[config.mk]
export PLATFORM = ihp-sg13g2
export DESIGN_NAME = wb_stage_reg
export DESIGN_NICKNAME = d
export VERILOG_FILES = /design/src/rtl/wb_pkg.sv /design/src/rtl/load_formatter.sv /design/src/rtl/wb_stage_reg.sv
export SDC_FILE = /design/constraint.sdc
export NUM_CORES = 1
export LEC_CHECK = 0
export BUFFER_PORTS_ARGS = -buffer_cell sg13g2_buf_2
export CORE_MARGIN = 22
export CORE_UTILIZATION = 52
export CTS_CLUSTER_SIZE = 8
export DETAILED_ROUTE_END_ITERATION = 7
export GPL_ROUTABILITY_DRIVEN = 0
export GPL_TIMING_DRIVEN = 0
export PLACE_DENSITY = 0.88
export REMOVE_ABC_BUFFERS = 1
export SETUP_SLACK_MARGIN = 0.5
export SLEW_MARGIN = 0
export SYNTH_ARGS = -nofsm -noshare
export SYNTH_HDL_FRONTEND = slang
export SYNTH_HIERARCHICAL = 1
export SYNTH_SLANG_ARGS = --single-unit
[constraint.sdc]
create_clock -name clk -period 2.8 [get_ports clk]
set_input_delay 0.56 -clock clk [delete_from_list [all_inputs] [get_ports clk]]
set_output_delay 0.56 -clock clk [all_outputs]
set_load 0.1 [all_outputs]
[src/rtl/wb_pkg.sv]
// Shared definitions for the writeback stage: result-source select codes and
// the load funct3 encodings consumed by the load formatter.
package wb_pkg;

    typedef enum logic [1:0] {
        WB_ALU = 2'd0,
        WB_MEM = 2'd1,
        WB_PC4 = 2'd2,
        WB_CSR = 2'd3
    } wb_sel_e;

    localparam logic [2:0] LB  = 3'b000;
    localparam logic [2:0] LH  = 3'b001;
    localparam logic [2:0] LW  = 3'b010;
    localparam logic [2:0] LBU = 3'b100;
    localparam logic [2:0] LHU = 3'b101;

endpackage

[src/rtl/load_formatter.sv]
// Combinational load-data formatter: picks the addressed byte/half out of the
// aligned memory word and sign- or zero-extends it to XLEN.
module load_formatter
    import wb_pkg::*;
#(
    parameter int XLEN = 32
) (
    input  logic [XLEN-1:0] mem_rdata,
    input  logic [2:0]      ld_funct3,
    input  logic [1:0]      addr_low,
    output logic [XLEN-1:0] load_data
);

    logic [7:0]  byte_sel;
    logic [15:0] half_sel;

    always_comb begin
        byte_sel = mem_rdata[7:0];
        case (addr_low)
            2'd0:    byte_sel = mem_rdata[7:0];
            2'd1:    byte_sel = mem_rdata[15:8];
            2'd2:    byte_sel = mem_rdata[23:16];
            default: byte_sel = mem_rdata[31:24];
        endcase

        // addr_low[0] is ignored for halves; misaligned halves never reach here.
        half_sel = addr_low[1] ? mem_rdata[31:16] : mem_rdata[15:0];

        case (ld_funct3)
            LB:      load_data = {{(XLEN-8){byte_sel[7]}}, byte_sel};
            LBU:     load_data = {{(XLEN-8){1'b0}}, byte_sel};
            LH:      load_data = {{(XLEN-16){half_sel[15]}}, half_sel};
            LHU:     load_data = {{(XLEN-16){1'b0}}, half_sel};
            LW:      load_data = mem_rdata;
            default: load_data = mem_rdata;
        endcase
    end

endmodule

[src/rtl/wb_stage_reg.sv]
// Writeback pipeline register: selects the result, holds it under register-file
// back-pressure, drives the register-file write port, forwarding tap and retire counter.
module wb_stage_reg
    import wb_pkg::*;
#(
    parameter int XLEN   = 32,
    parameter int REG_AW = 5,
    parameter int CNT_W  = 32
) (
    input  logic              clk,
    input  logic              rst_n,
    input  logic              in_valid,
    output logic              in_ready,
    input  logic              flush,
    input  logic              wb_en_in,
    input  logic [REG_AW-1:0] rd_in,
    input  logic [1:0]        wb_sel,
    input  logic [XLEN-1:0]   alu_result,
    input  logic [XLEN-1:0]   mem_rdata,
    input  logic [XLEN-1:0]   pc_plus4,
    input  logic [XLEN-1:0]   csr_rdata,
    input  logic [2:0]        ld_funct3,
    input  logic [1:0]        addr_low,
    input  logic              rf_ready,
    output logic              rf_we,
    output logic [REG_AW-1:0] rf_rd,
    output logic [XLEN-1:0]   rf_wdata,
    output logic              fwd_valid,
    output logic [REG_AW-1:0] fwd_rd,
    output logic [XLEN-1:0]   fwd_data,
    output logic [CNT_W-1:0]  retire_count
);

    logic              wb_valid;
    logic              wb_en;
    logic [REG_AW-1:0] wb_rd;
    logic [XLEN-1:0]   wb_data;
    logic [CNT_W-1:0]  retire_cnt;

    logic [XLEN-1:0]   load_data;
    logic [XLEN-1:0]   result;
    logic              capture;
    logic              retire;

    load_formatter #(.XLEN(XLEN)) u_load_formatter (
        .mem_rdata (mem_rdata),
        .ld_funct3 (ld_funct3),
        .addr_low  (addr_low),
        .load_data (load_data)
    );

    always_comb begin
        result = alu_result;
        case (wb_sel_e'(wb_sel))
            WB_ALU:  result = alu_result;
            WB_MEM:  result = load_data;
            WB_PC4:  result = pc_plus4;
            WB_CSR:  result = csr_rdata;
            default: result = alu_result;
        endcase
    end

    // Handshake: upstream transfers when in_valid & in_ready (flush vetoes the
    // capture only); the held entry retires when wb_valid & rf_ready. A retire
    // frees the slot in the same cycle, so a new entry can be captured on that edge.
    assign in_ready = !wb_valid || rf_ready;
    assign capture  = in_valid && in_ready && !flush;
    assign retire   = wb_valid && rf_ready;

    always_ff @(posedge clk or negedge rst_n) begin
        if (!rst_n) begin
            wb_valid   <= 1'b0;
            wb_en      <= 1'b0;
            wb_rd      <= '0;
            wb_data    <= '0;
            retire_cnt <= '0;
        end else begin
            if (capture) begin
                wb_valid <= 1'b1;
                wb_en    <= wb_en_in;
                wb_rd    <= rd_in;
                wb_data  <= result;
            end else if (retire) begin
                wb_valid <= 1'b0;
            end
            if (retire) begin
                retire_cnt <= retire_cnt + 1'b1;
            end
        end
    end

    assign rf_we        = wb_valid && wb_en && (wb_rd != '0);
    assign rf_rd        = wb_rd;
    assign rf_wdata     = wb_data;
    assign fwd_valid    = rf_we;
    assign fwd_rd       = wb_rd;
    assign fwd_data     = wb_data;
    assign retire_count = retire_cnt;

endmodule

## Word-level counts from Yosys, hierarchy flattened

Index checks and enable logic that the tools add are counted.
Widths: inputs -> output; s select.

- Register bits: 71
- Input bits: 146
- Bits in read-only memories: 0
- Word-level logic and storage cells: 33
- Bits in writable memories: 0
- Bits in latches: 0
- Memories kept: 0
- Output and inout bits: 109

- Multipliers: 0
- Shifts and indexed selects: 0
- Add/sub/neg operators: 1
- Div/mod/pow operators: 0
- Equal/unequal tests: 8
- Magnitude comparators: 0
- Bitwise logic cells: 0
- Mux-type cells: 6
- Reduce and logical (&&, ||, !) cells: 13

Operator list:

| cell | number |
|---|---|
| $pmux 32 s4 | 2 |
| $add 32x1->32 const B | 1 |
| $pmux 8 s3 | 1 |
| $mux 16 | 1 |
| $eq 2x2->1 const B | 3 |
| $eq 3x3->1 const B | 2 |
| $logic_and 1x1->1 | 5 |
| $reduce_bool 5->1 | 1 |
| $eq 2x1->1 const B | 2 |
| $logic_not 2->1 | 2 |
| $eq 3x1->1 const B | 1 |
| $logic_not 3->1 | 1 |
| $logic_not 1->1 | 2 |
| $mux 1 | 2 |
| $reduce_bool 2->1 | 1 |
| $logic_or 1x1->1 | 1 |

## Depth between registers and ports, before layout

Gate-level depths: netlist of the first run.

- Depth in word-level cells: 5
- Depth in mapped cells: 9
- Depth with buffers taken out: 6

## By module

The synthesis of the first run kept the hierarchy.

By module, submodules not included:

| module | sequential area each (um^2) | cells each | times used | area an instance (um^2) |
|---|---|---|---|---|
| wb_stage_reg | 3478.2 | 287 | 1 | 6820.3 |
| load_formatter | 0.0 | 140 | 1 | 1467.1 |

## Least setup slack after synthesis of the first run

OpenSTA, ideal clock, no wires.

- Path kind: register to output
- From: register wb_rd[3], in the netlist fwd_rd[3]
- To: output rf_we
- Buffers on the path: 1
- Data required time: 2240 ps
- Cell stages (with the launch flop): 4
- Slack: 489 ps
- Arrival time: 1751 ps
- Cells stage by stage: dfrbpq_1 nor4_1 a21oi_1 buf_1

- Cells in the longest elaborated chain, start to end: 2

RTL lines:

| what | RTL line | text |
|---|---|---|
| start, declared | wb_stage_reg.sv:36 | `logic [REG_AW-1:0] wb_rd;` |
| start signal, assigned | wb_stage_reg.sv:81 | `wb_rd <= rd_in;` |
| $reduce_bool 5->1 | wb_stage_reg.sv:92 | `assign rf_we = wb_valid && wb_en && (wb_rd != '0);` |
| $logic_and 1x1->1 | wb_stage_reg.sv:92 |  |
| end, declared | wb_stage_reg.sv:25 | `output logic rf_we,` |

Every way passes these cells.

## Worst setup path in the final report of the first run

- From: input ld_funct3[0]
- To: register wb_data[11], in the netlist fwd_data[11]

- Cells in the longest elaborated chain, start to end: 3

RTL lines:

| what | RTL line | text |
|---|---|---|
| start, declared | wb_stage_reg.sv:22 | `input logic [2:0] ld_funct3,` |
| $eq 3x3->1, or another cell as far along | load_formatter.sv:29 | `case (ld_funct3)` |
| $pmux 32 s4 (*) | load_formatter.sv:29 |  |
| via load_data[11] | wb_stage_reg.sv:40 | `logic [XLEN-1:0] load_data;` |
| $pmux 32 s4 (*) | wb_stage_reg.sv:54 | `case (wb_sel_e'(wb_sel))` |
| end signal, assigned | wb_stage_reg.sv:82 | `wb_data <= result;` |
| end, declared | wb_stage_reg.sv:37 | `logic [XLEN-1:0] wb_data;` |

The timed path passes the listed nets; every way through them passes the cells marked *.
A chain may end at the register's enable or synchronous reset.

==> flow_metrics.env, run 1 <==
export IMPL_power_share_clock_pct=18.3
export IMPL_syn_to_final_growth_pct=30.30
export IMPL_ir_drop_v=0.004203
export IMPL_wl_per_cell_um=36.59
export IMPL_p_switching_mw=1.615
export IMPL_final_core_util_pct=68.84
export IMPL_hold_path_depth=1
export IMPL_yosysMostFrequentCell="dfrbpq_1"
export IMPL_pin_count=255
export IMPL_cp_end_kind="register"
export IMPL_die_h_um=170.3
export IMPL_grt_use_total_pct=11.61
export IMPL_seqPwrFrac_pct=41.7
export IMPL_grt_overflow_total=0
export IMPL_drtAntennaViolNets=0
export IMPL_synth_warnings=4
export IMPL_vias=4495
export IMPL_cts_setup_buffers=0
export IMPL_grt_pass1_wl_um=36250
export IMPL_ys_seq_elements=71
export IMPL_maxCapViolCount=0
export IMPL_wirelength_um=25390
export IMPL_p_per_area_nw_per_um2=370.8
export IMPL_fp_dieArea_um2=28990
export IMPL_criticalPathCategory="in -> reg"
export IMPL_min_period_ns=2.158
export IMPL_grt_pass1_vias=4485
export IMPL_num_tap_cells=0
export IMPL_cts_tree="built"
export IMPL_synth_seq_area_share_pct=41.97
export IMPL_max_freq_mhz=463.5
export IMPL_drc=0
export IMPL_cts_root_buf="buf_4"
export IMPL_p_sw_share_pct=40.33
export IMPL_finalCritPeriodShare_pct=77.06
export IMPL_r2r_end="retire_count[24]"
export IMPL_htree_levels=4
export IMPL_chipWidth_um=170.3
export IMPL_hold_class="reg -> reg"
export IMPL_p_int_mw=2.389
export IMPL_yosys_area_top_type="dfrbpq_1"
export IMPL_crit_path_start_kind="input port"
export IMPL_vias_per_cell=6.477
export IMPL_cts_resized=0
export IMPL_clk_pin_slew_ns=0.03
export IMPL_numCtsBuffers=17
export IMPL_io_buffers=254
export IMPL_layout_drive_gt1_share_pct=40.63
export IMPL_drv_fanout=1
export IMPL_ys_types=33
export IMPL_status="finished with violations"
export IMPL_crit_top_cell="buf_1"
export IMPL_clk_path_buf_depth=2
export IMPL_synthTopCellsByCount="dfrbpq_1, buf_1, mux2_1"
export IMPL_start_util_pct=52.83
export IMPL_cp_arrival_ns=2.37
export IMPL_finClkSkew_ns=0.004545
export IMPL_first_pass_iters=4
export IMPL_power_mw=4.004
export IMPL_cp_max_fo=8
export IMPL_worstMarginPinSlew_ns=0.4837
export IMPL_hold_end="retire_count[31]"
export IMPL_setup_viol=0
export IMPL_antenna_found_initial=0
export IMPL_worstReg2RegStart="wb_valid"
export IMPL_clock_latency_ns=0.33
export IMPL_slowest_delay_ns=0.23
export IMPL_crit_chain="buf_2 -> buf_1 -> buf_1 -> or2_1 -> nor2_2 -> nand3b_1 -> buf_1 -> buf_1 -> buf_1 -> nand3_1 -> mux4_1 -> mux2_1"
export IMPL_yosys_top_cells_area="dfrbpq_1, mux4_1, mux2_1, xnor2_1, buf_1"
export IMPL_hold_path_startpoint="retire_count[31]"
export IMPL_r2r_cells=4
export IMPL_maxSlewViolCount=0
export IMPL_netlist_area_um2=8288
export IMPL_relSlewSlack_pct=80.71
export IMPL_hold_viol_final=0
export IMPL_drt_iter0_drc=418
export IMPL_dpl_hpwl_um=21510
export IMPL_total_leakage_power_nw=393.5
export IMPL_cts_sinks=71
export IMPL_avgSynthCellArea_um2=19.41
export IMPL_grt_max_degree=17
export IMPL_synth_ff_type="dfrbpq_1"
export IMPL_pwr_share_comb_pct=40.0
export IMPL_cpMaxStageDelayCell="buf_1"
export IMPL_antennaDiodeCount=0
export IMPL_nets=833
export IMPL_worstPathRequired_ns=3.01
export IMPL_netlist_area_leader_share_pct=41.97
export IMPL_synthCells=427
export IMPL_violations="fanout limit"
export IMPL_coreArea_um2=15690
export IMPL_rows=33
export IMPL_regToRegSetupSlack_ns=1.18
export IMPL_rsz0062_at_grt="false"
export IMPL_postCtsHoldBufs=0
==> worst max-delay path, delay by kind of cell <==
| kind | cells | cell delay, ns |
|---|---|---|
| buffers and inverters | 6 | 0.99 |
| and+or+nand+nor | 4 | 0.47 |
| muxes | 2 | 0.34 |
==> power by group through the flow <==
stage | combinational [mW] | clock [mW] | sequential, mW
after floorplan | 0.244 | 0 | 2.62
after global placement | 1.57 | 0 | 1.67
after detailed placement | 1.60 | 0 | 1.68
after CTS | 1.60 | 0.742 | 1.67
after global routing | 1.64 | 0.783 | 1.69
final | 1.60 | 0.731 | 1.67
==> flip-flops by register name, indices dropped and copies added (netlist names) <==
| name | flops |
|---|---|
| fwd_data | 32 |
| fwd_rd | 5 |
| retire_count | 32 |
| wb_en | 1 |
| wb_valid | 1 |
==> routing by layer <==
layer	track usage [%]	vias up	wire [µm]
Metal3	18.42	208	11390
Metal2	29.17	2137	12700
Metal4	0.1104	2	1278
Metal5	0	-	24
Metal1	-	2148	-
==> cell usage in the layout (no fill, tap or decap), types with 2 or more instances in the layout <==
cell type | netlist | final
nor2b_1 | 8 | 8
mux4_1 | 32 | 32
buf_1 | 48 | 49
nor2b_2 | 2 | 2
nand4_1 | 13 | 13
nand3_1 | 25 | 25
inv_1 | 4 | 13
or2_1 | 5 | 5
xor2_1 | 4 | 4
nor2_1 | 20 | 20
dfrbpq_1 | 71 | 71
mux2_1 | 43 | 43
nor4_1 | 4 | 4
nand2_2 | 4 | 4
a21o_1 | 8 | 8
buf_8 | 5 | 16
nand2b_1 | 12 | 12
nand2_1 | 29 | 29
xnor2_1 | 28 | 28
buf_2 | 7 | 254
and3_1 | 2 | 2
nor3_1 | 4 | 4
a22oi_1 | 20 | 20
nor4_2 | 2 | 2
o21ai_1 | 19 | 19
==> worst max path at each step <==
stage | start | to | slack, ns | cells past startpoint
2_1_floorplan | fwd_rd[3] | fwd_valid | 0.07 | 2
3_3_place_gp | rf_ready | fwd_data[14] | -0.11 | 4
6_report | ld_funct3[0] | fwd_data[11] | 0.64 | 12
3_5_place_dp | ld_funct3[0] | fwd_data[11] | 0.35 | 12
5_1_grt | ld_funct3[0] | fwd_data[14] | 0.56 | 12
4_1_cts | ld_funct3[0] | fwd_data[11] | 0.70 | 12
==> per-stage QoR <==
| stage | TNS (ns) | setup slack [ns] | hold WS, ns | cells | area [µm²] |
|---|---|---|---|---|---|
| floorplan | 0 | 0.07283 | 0.2996 | 365 | 7699 |
| global placement | -3.629 | -0.1132 | 0.2717 | 619 | 10000 |
| detailed placement | 0 | 0.3504 | 0.2758 | 668 | 10360 |
| CTS | 0 | 0.6988 | 0.2847 | 694 | 10800 |
| global route | 0 | 0.5637 | 0.2963 | 694 | 10800 |
| finish | 0 | 0.6424 | 0.2790 | 694 | 10800 |
==> kinds of logic (layout without fill, tap and decap cells) <==
logic type      after synthesis  in the layout  share of synthesized area (%)
buf+inv                      67            334                          7.597
xor+xnor                     32             32                          5.605
flops                        71             71                          41.97
simple gates                133            133                          14.49
compound gates               49             49                          6.209
mux                          75             75                          24.13
==> final cells by class <==
type / instances / area (µm²)
Timing Repair Buffer: 303 / 2660
Multi-Input combinational cell: 289 / 4180
Clock inverter: 9 / 48.99
Sequential cell: 71 / 3478
Inverter: 5 / 39.92
Fill cell: 705 / 4888
Clock buffer: 17 / 391.9
(Power assumes the default switching activity.)
==> inputs of run 2 (changes only) <==
--- a/config.mk
+++ b/config.mk
@@ -7,12 +7,12 @@
 export LEC_CHECK = 0
 export BUFFER_PORTS_ARGS = -buffer_cell sg13g2_buf_2
 export CORE_MARGIN = 22
-export CORE_UTILIZATION = 52
+export CORE_UTILIZATION = 48
 export CTS_CLUSTER_SIZE = 8
 export DETAILED_ROUTE_END_ITERATION = 7
 export GPL_ROUTABILITY_DRIVEN = 0
 export GPL_TIMING_DRIVEN = 0
-export PLACE_DENSITY = 0.88
+export PLACE_DENSITY = 0.82
 export REMOVE_ABC_BUFFERS = 1
 export SETUP_SLACK_MARGIN = 0.5
 export SLEW_MARGIN = 0
==> constraint.sdc (replaced) <==
create_clock -name clk -period 2.2 [get_ports clk]
set_input_delay 0.44 -clock clk [delete_from_list [all_inputs] [get_ports clk]]
set_output_delay 0.44 -clock clk [all_outputs]
set_load 0.1 [all_outputs]
==> run 2 against run 1 <==
Against the previous run: the flow still finishes with violations (fanout limit); critical path type unchanged; critical path depth fell by 1; die area up 6.1%; cell area up 0.13%; sequential share of layout area hardly changed; clock skew up 0.0012 ns; clock-buffer cell count stayed put; highest routed layer is now Metal4; via count down 5.3%; worst setup slack got worse by 0.11 ns.
==> flow_metrics.env, run 2 (synthesis gave the netlist of run 1 again) <==
export IMPL_finClkSkew_ns=0.005730
export IMPL_cp_arrival_ns=1.87
export IMPL_coreArea_um2=16840
export IMPL_cpMaxStageDelayCell="or2_1"
export IMPL_io_buffers=254
export IMPL_grt_pass1_vias=4519
export IMPL_clock_latency_ns=0.33
export IMPL_r2r_cells=4
export IMPL_crit_path_start_kind="input port"
export IMPL_chipWidth_um=175.4
export IMPL_dpl_hpwl_um=21220
export IMPL_finalCritPeriodShare_pct=75.64
export IMPL_syn_to_final_growth_pct=30.47
export IMPL_numCtsBuffers=17
export IMPL_first_pass_iters=4
export IMPL_max_freq_mhz=601.0
export IMPL_criticalPathCategory="in -> reg"
export IMPL_layout_commonest_cell="buf_2"
export IMPL_regToRegSetupSlack_ns=0.59
export IMPL_crit_chain="buf_2 -> buf_1 -> buf_2 -> or2_1 -> nor2_2 -> nand3b_1 -> buf_2 -> buf_2 -> o21ai_1 -> mux4_1 -> mux2_1"
export IMPL_grt_use_total_pct=10.60
export IMPL_pin_count=255
export IMPL_min_period_ns=1.664
export IMPL_vias_per_cell=6.137
export IMPL_grt_max_degree=17
export IMPL_cts_sinks=71
export IMPL_maxCapViolCount=0
export IMPL_start_util_pct=49.21
export IMPL_relSlewSlack_pct=80.92
export IMPL_rsz0062_at_grt="false"
export IMPL_slowest_delay_ns=0.20
export IMPL_ir_drop_v=0.005034
export IMPL_cp_max_fo=8
export IMPL_path_delay_family="buffers and inverters"
export IMPL_n_fill_cell=805
export IMPL_antenna_found_initial=0
export IMPL_fp_dieArea_um2=30770
export IMPL_cp_end_kind="register"
export IMPL_violations="fanout limit"
export IMPL_wirelength_um=24670
export IMPL_die_h_um=175.4
export IMPL_hold_path_depth=1
export IMPL_clk_pin_slew_ns=0.03
export IMPL_maxSlewViolCount=0
export IMPL_drt_iter0_drc=259
export IMPL_final_cell_mix="buf_2, dfrbpq_1, mux2_1, buf_1, mux4_1"
export IMPL_nets=833
export IMPL_worst_slack_ns=0.5360
export IMPL_worstSetupPathDepth=11
export IMPL_total_leakage_power_nw=462.1
export IMPL_critPathBufInv=5
export IMPL_hold_class="reg -> reg"
export IMPL_post_layout_nonfiller_instances=694
export IMPL_status="finished with violations"
export IMPL_drtAntennaViolNets=0
export IMPL_clk_path_buf_depth=2
export IMPL_grt_pass1_wl_um=35490
export IMPL_postCtsHoldBufs=0
export IMPL_setup_viol=0
export IMPL_post_place_ws_ns=0.05537
export IMPL_num_tap_cells=0
export IMPL_vias=4259
export IMPL_grt_overflow_total=0
export IMPL_drv_fanout=1
export IMPL_drc=0
export IMPL_wl_per_cell_um=35.55
export IMPL_ff_latch_area_um2=3478
export IMPL_multiInputGateArea_um2=4180
export IMPL_antennaDiodeCount=0
export IMPL_htree_levels=4
export IMPL_place_inst=667
export IMPL_rows=34
export IMPL_p_per_area_nw_per_um2=469.3
export IMPL_cts_root_buf="buf_4"
export IMPL_worstPathRequired_ns=2.41
export IMPL_hold_viol_final=0
export IMPL_worstMarginPinSlew_ns=0.4784
export IMPL_crit_top_cell="buf_2"
export IMPL_layout_drive_gt1_share_pct=41.79
export IMPL_cts_tree="built"
## run 2: layout make-up
cell class,count,share of cell area (%)
Clock inverter,9,0.4530
Sequential cell,71,32.16
Multi-Input combinational cell,289,38.66
Timing Repair Buffer,303,24.73
Inverter,5,0.3691
Clock buffer,17,3.624
## run 2: worst paths after layout
path | to | startpoint
min in group asynchronous | retire_count[28] | rst_n
max in group asynchronous | retire_count[15] | rst_n
min reg2reg | retire_count[31] | retire_count[31]
max reg2reg | retire_count[22] | wb_valid
min | retire_count[31] | retire_count[31]
max | fwd_data[18] | ld_funct3[0]
## run 2: per-stage QoR
step           total power [mW]  cell area, µm²  setup TNS (ns)  hold slack, ns  utilization, %
3_3_place_gp              4.141           10000          -21.04          0.2716           59.39
4_1_cts                   5.094           10800               0          0.2627           64.13
5_1_grt                   5.223           10810               0          0.2575           64.21
6_report                  5.075           10810               0          0.2811           64.21
2_1_floorplan             3.641            7699          -14.26          0.2996               -
3_5_place_dp              4.176           10350               0          0.2746           61.46
## run 2: layer usage
layer | wire length (µm) | global-route usage, % | vias up
Metal5 | 0 | 0 | -
Metal1 | - | - | 2136
Metal3 | 11290 | 17.09 | 175
Metal2 | 12030 | 25.40 | 1948
Metal4 | 1345 | 0.9603 | 0
## run 2: what timing repair did
item,CTS,global route
resized for setup,5,3
gates cloned,0,0
setup buffers,0,1
pin swaps,0,1
setup endpoints to repair,12,10
## run 2: worst reg2reg max path: stages (launching register included)
cell and delay (ns):
dfrbpq_1 0.21, nand4_1 0.43, nor4_1 0.49, nand4_1 0.23
xnor2_1 0.13
## run 2: report_power, final
part / total, mW / switching, mW / internal (mW)
Sequential: 2.12 / 0.120 / 2.00
Combinational: 2.03 / 1.56 / 0.477
Clock: 0.917 / 0.358 / 0.559
==> inputs of run 3 (changes only) <==
--- a/config.mk
+++ b/config.mk
@@ -5,14 +5,15 @@
 export SDC_FILE = /design/constraint.sdc
 export NUM_CORES = 1
 export LEC_CHECK = 0
+export ABC_AREA = 1
 export BUFFER_PORTS_ARGS = -buffer_cell sg13g2_buf_2
 export CORE_MARGIN = 22
-export CORE_UTILIZATION = 48
+export CORE_UTILIZATION = 49
 export CTS_CLUSTER_SIZE = 8
 export DETAILED_ROUTE_END_ITERATION = 7
 export GPL_ROUTABILITY_DRIVEN = 0
 export GPL_TIMING_DRIVEN = 0
-export PLACE_DENSITY = 0.82
+export PLACE_DENSITY = 0.83
 export REMOVE_ABC_BUFFERS = 1
 export SETUP_SLACK_MARGIN = 0.5
 export SLEW_MARGIN = 0
==> constraint.sdc (replaced) <==
create_clock -name clk -period 1.7 [get_ports clk]
set_input_delay 0.34 -clock clk [delete_from_list [all_inputs] [get_ports clk]]
set_output_delay 0.34 -clock clk [all_outputs]
set_load 0.1 [all_outputs]
==> run 3 against run 2 <==
Against the previous run: the run ends with fanout limit, setup timing unresolved; global-route usage up 1.9 points; clock power grew 36%; clock skew is 0.0014 ns lower; die area down 1.3%; first-iteration DRC count rose by 120%; total power increased by 34%; hold slack worse by 0.075 ns; critical endpoint is now retire_count[8].
==> flow_metrics.env, run 3 <==
export IMPL_synth_xor_area_share_pct=4.891
export IMPL_yosys_top_cells_area="dfrbpq_1, nand2_1, mux2_1, nand3_1, buf_1"
export IMPL_cp_max_fo=4
export IMPL_yosys_area_top_type="dfrbpq_1"
export IMPL_avgSynthCellArea_um2=13.94
export IMPL_worstPathRequired_ns=1.89
export IMPL_vias_per_cell=6.099
export IMPL_io_buffers=254
export IMPL_synth_ff_type="dfrbpq_1"
export IMPL_max_freq_mhz=494.1
export IMPL_power_mw=6.799
export IMPL_finalCritPeriodShare_pct=119.1
export IMPL_chipWidth_um=174.2
export IMPL_synthTopCellsByCount="nand2_1, dfrbpq_1, buf_1"
export IMPL_n_fill_cell=693
export IMPL_ff_latch_area_um2=3505
export IMPL_status="finished with violations"
export IMPL_drt_iter0_drc=567
export IMPL_synth_seq_area_share_pct=41.86
export IMPL_wl_metal2_um=16180
export IMPL_synth_comb_area_leader="simple AND/OR/NAND/NOR gates"
export IMPL_layout_drive_gt1_share_pct=40.33
export IMPL_ys_types=28
export IMPL_drtAntennaViolNets=0
export IMPL_layout_commonest_cell="buf_2"
export IMPL_setup_tns_ns=-1.821
export IMPL_relSlewSlack_pct=88.83
export IMPL_ir_drop_v=0.006960
export IMPL_setup_viol=15
export IMPL_path_delay_family="buffers and inverters"
export IMPL_cp_end_kind="register"
export IMPL_die_h_um=174.2
export IMPL_dpl_hpwl_um=22180
export IMPL_synth_warnings=4
export IMPL_worst_slack_ns=-0.3239
export IMPL_pin_count=255
export IMPL_netlist_area_um2=8310
export IMPL_min_period_ns=2.024
export IMPL_wl_per_cell_um=32.29
export IMPL_crit_top_cell="buf_8"
export IMPL_htree_levels=4
export IMPL_grt_pass1_vias=5541
export IMPL_hold_path_depth=2
export IMPL_violations="fanout limit, setup timing"
export IMPL_maxCapViolCount=0
export IMPL_synth_compound_area_share_pct=4.580
export IMPL_first_pass_iters=5
export IMPL_final_core_util_pct=76.10
export IMPL_worstSetupPathDepth=21
export IMPL_crit_chain="nand2_2 -> inv_2 -> nand4_1 -> nor3_2 -> buf_1 -> buf_1 -> buf_1 -> buf_1 -> buf_1 -> buf_1 -> buf_1 -> buf_2 -> buf_8 -> buf_8 -> buf_8 -> buf_8 -> buf_8 -> buf_8 -> buf_8 -> buf_8 -> xnor2_1"
export IMPL_multiInputGateArea_um2=4258
export IMPL_synthSimpleGateAreaFrac_pct=31.38
export IMPL_criticalPathCategory="reg -> reg"
export IMPL_start_util_pct=49.71
export IMPL_final_cell_mix="buf_2, nand2_1, buf_1, dfrbpq_1, nand3_1"
export IMPL_cpMaxStageDelayCell="dfrbpq_2"
export IMPL_postCtsHoldBufs=0
export IMPL_clk_pin_slew_ns=0.04
export IMPL_coreArea_um2=16720
export IMPL_grt_pass1_wl_um=42210
export IMPL_ys_seq_elements=71
export IMPL_fin_hold_ws_ns=0.2063
export IMPL_drc=0
export IMPL_r2r_cells=21
export IMPL_antennaDiodeCount=0
export IMPL_yosysMostFrequentCell="nand2_1"
export IMPL_slowest_delay_ns=0.21
export IMPL_wirelength_um=31060
export IMPL_post_layout_nonfiller_instances=962
export IMPL_dr_max_layer_used="Metal5"
export IMPL_p_per_area_nw_per_um2=534.4
export IMPL_place_inst=840
export IMPL_syn_to_final_growth_pct=53.10
export IMPL_cts_root_buf="buf_4"
export IMPL_numCtsBuffers=17
export IMPL_cts_sinks=71
export IMPL_cts_tree="built"
export IMPL_clock_latency_ns=0.33
export IMPL_cp_arrival_ns=2.22
export IMPL_rsz0062_at_grt="true"
export IMPL_fp_dieArea_um2=30350
export IMPL_num_tap_cells=0
export IMPL_total_leakage_power_nw=373.6
export IMPL_maxSlewViolCount=0
export IMPL_grt_use_total_pct=12.49
export IMPL_nets=1101
export IMPL_synth_mux_area_share_pct=8.516
export IMPL_crit_path_start_kind="register"
export IMPL_netlist_area_leader_share_pct=41.86
export IMPL_finClkSkew_ns=0.004309
export IMPL_drv_fanout=1
export IMPL_antenna_found_initial=0
export IMPL_vias=5867
export IMPL_hold_class="in -> reg"
export IMPL_route_metal4_wl_um=2089
export IMPL_wl_metal3_um=12750
export IMPL_rows=34
export IMPL_grt_max_degree=17
export IMPL_worstMarginPinSlew_ns=0.2800
export IMPL_hold_viol_final=0
export IMPL_critPathBufInv=17
export IMPL_grt_overflow_total=0
export IMPL_synthCells=596
export IMPL_clk_path_buf_depth=2
==> run 3: cell types whose count changed after synthesis, sizes merged, moves of 5 or more <==
cell / change
nand3: +24
nand2: +166
nor2: -10
a21oi: +7
nand4: +18
nand2b: -10
a22oi: -7
xor2: +6
a21o: -7
mux4: -32
or2: -5
xnor2: -10
inv: +32
==> run 3: path summary, 6_finish.rpt <==
path	start	to	slack, ns
max	retire_count[3]	retire_count[8]	-0.32
min	rd_in[1]	fwd_rd[1]	0.21
max reg2reg	retire_count[3]	retire_count[8]	-0.32
min reg2reg	retire_count[31]	retire_count[31]	0.30
max in group asynchronous	rst_n	retire_count[19]	0.77
min in group asynchronous	rst_n	fwd_data[5]	0.35
==> run 3: layout make-up <==
type	instances	area share, %
clock inverter	9	0.3851
timing repair buffer	406	33.66
multi-input combinational	422	33.47
inverter	37	1.854
sequential	71	27.55
clock buffer	17	3.080
==> run 3: worst reg2reg max path, stage delays in order, from the launching register on <==
cell and delay, ns:
dfrbpq_2 0.21, nand2_2 0.07, inv_2 0.04, nand4_1 0.20, nor3_2 0.14, buf_1 0.11, buf_1 0.07, buf_1 0.06
buf_1 0.07, buf_1 0.06, buf_1 0.07, buf_1 0.08, buf_2 0.09, buf_8 0.07, buf_8 0.06, buf_8 0.06
buf_8 0.06, buf_8 0.06, buf_8 0.06, buf_8 0.06, buf_8 0.06, xnor2_1 0.09
==> run 3: what timing repair did <==
item	in CTS	in global routing
pin swaps	21	30
endpoints found under the setup margin	64	77
setup buffers	72	24
gates resized for setup	92	80
==> run 3: cells by family after synthesis <==
logic type / count (synthesis)
compound gates: 39
flops: 71
buf+inv: 103
simple gates: 316
xor+xnor: 28
mux: 39
==> run 3: per-stage QoR <==
step	cell area (µm²)	setup slack [ns]
6_report	12720	-0.3239
3_3_place_gp	10090	-1.079
3_5_place_dp	10490	-0.5667
2_1_floorplan	7784	-0.8282
4_1_cts	11970	-0.08907
5_1_grt	12720	-0.3991
==> run 3: per-layer routing <==
| metal | global-route usage, % | vias up |
|---|---|---|
| Metal1 | - | 2720 |
| Metal2 | 32.81 | 2788 |
| Metal3 | 18.64 | 352 |
| Metal4 | 0.2386 | 7 |
| Metal5 | 0 | - |
==> run 3: power breakdown <==
group	switching (mW)	total, mW	internal [mW]
Clock	0.525	1.25	0.725
Combinational	2.10	2.81	0.704
Sequential	0.149	2.74	2.59
Total	2.78	6.80	4.02
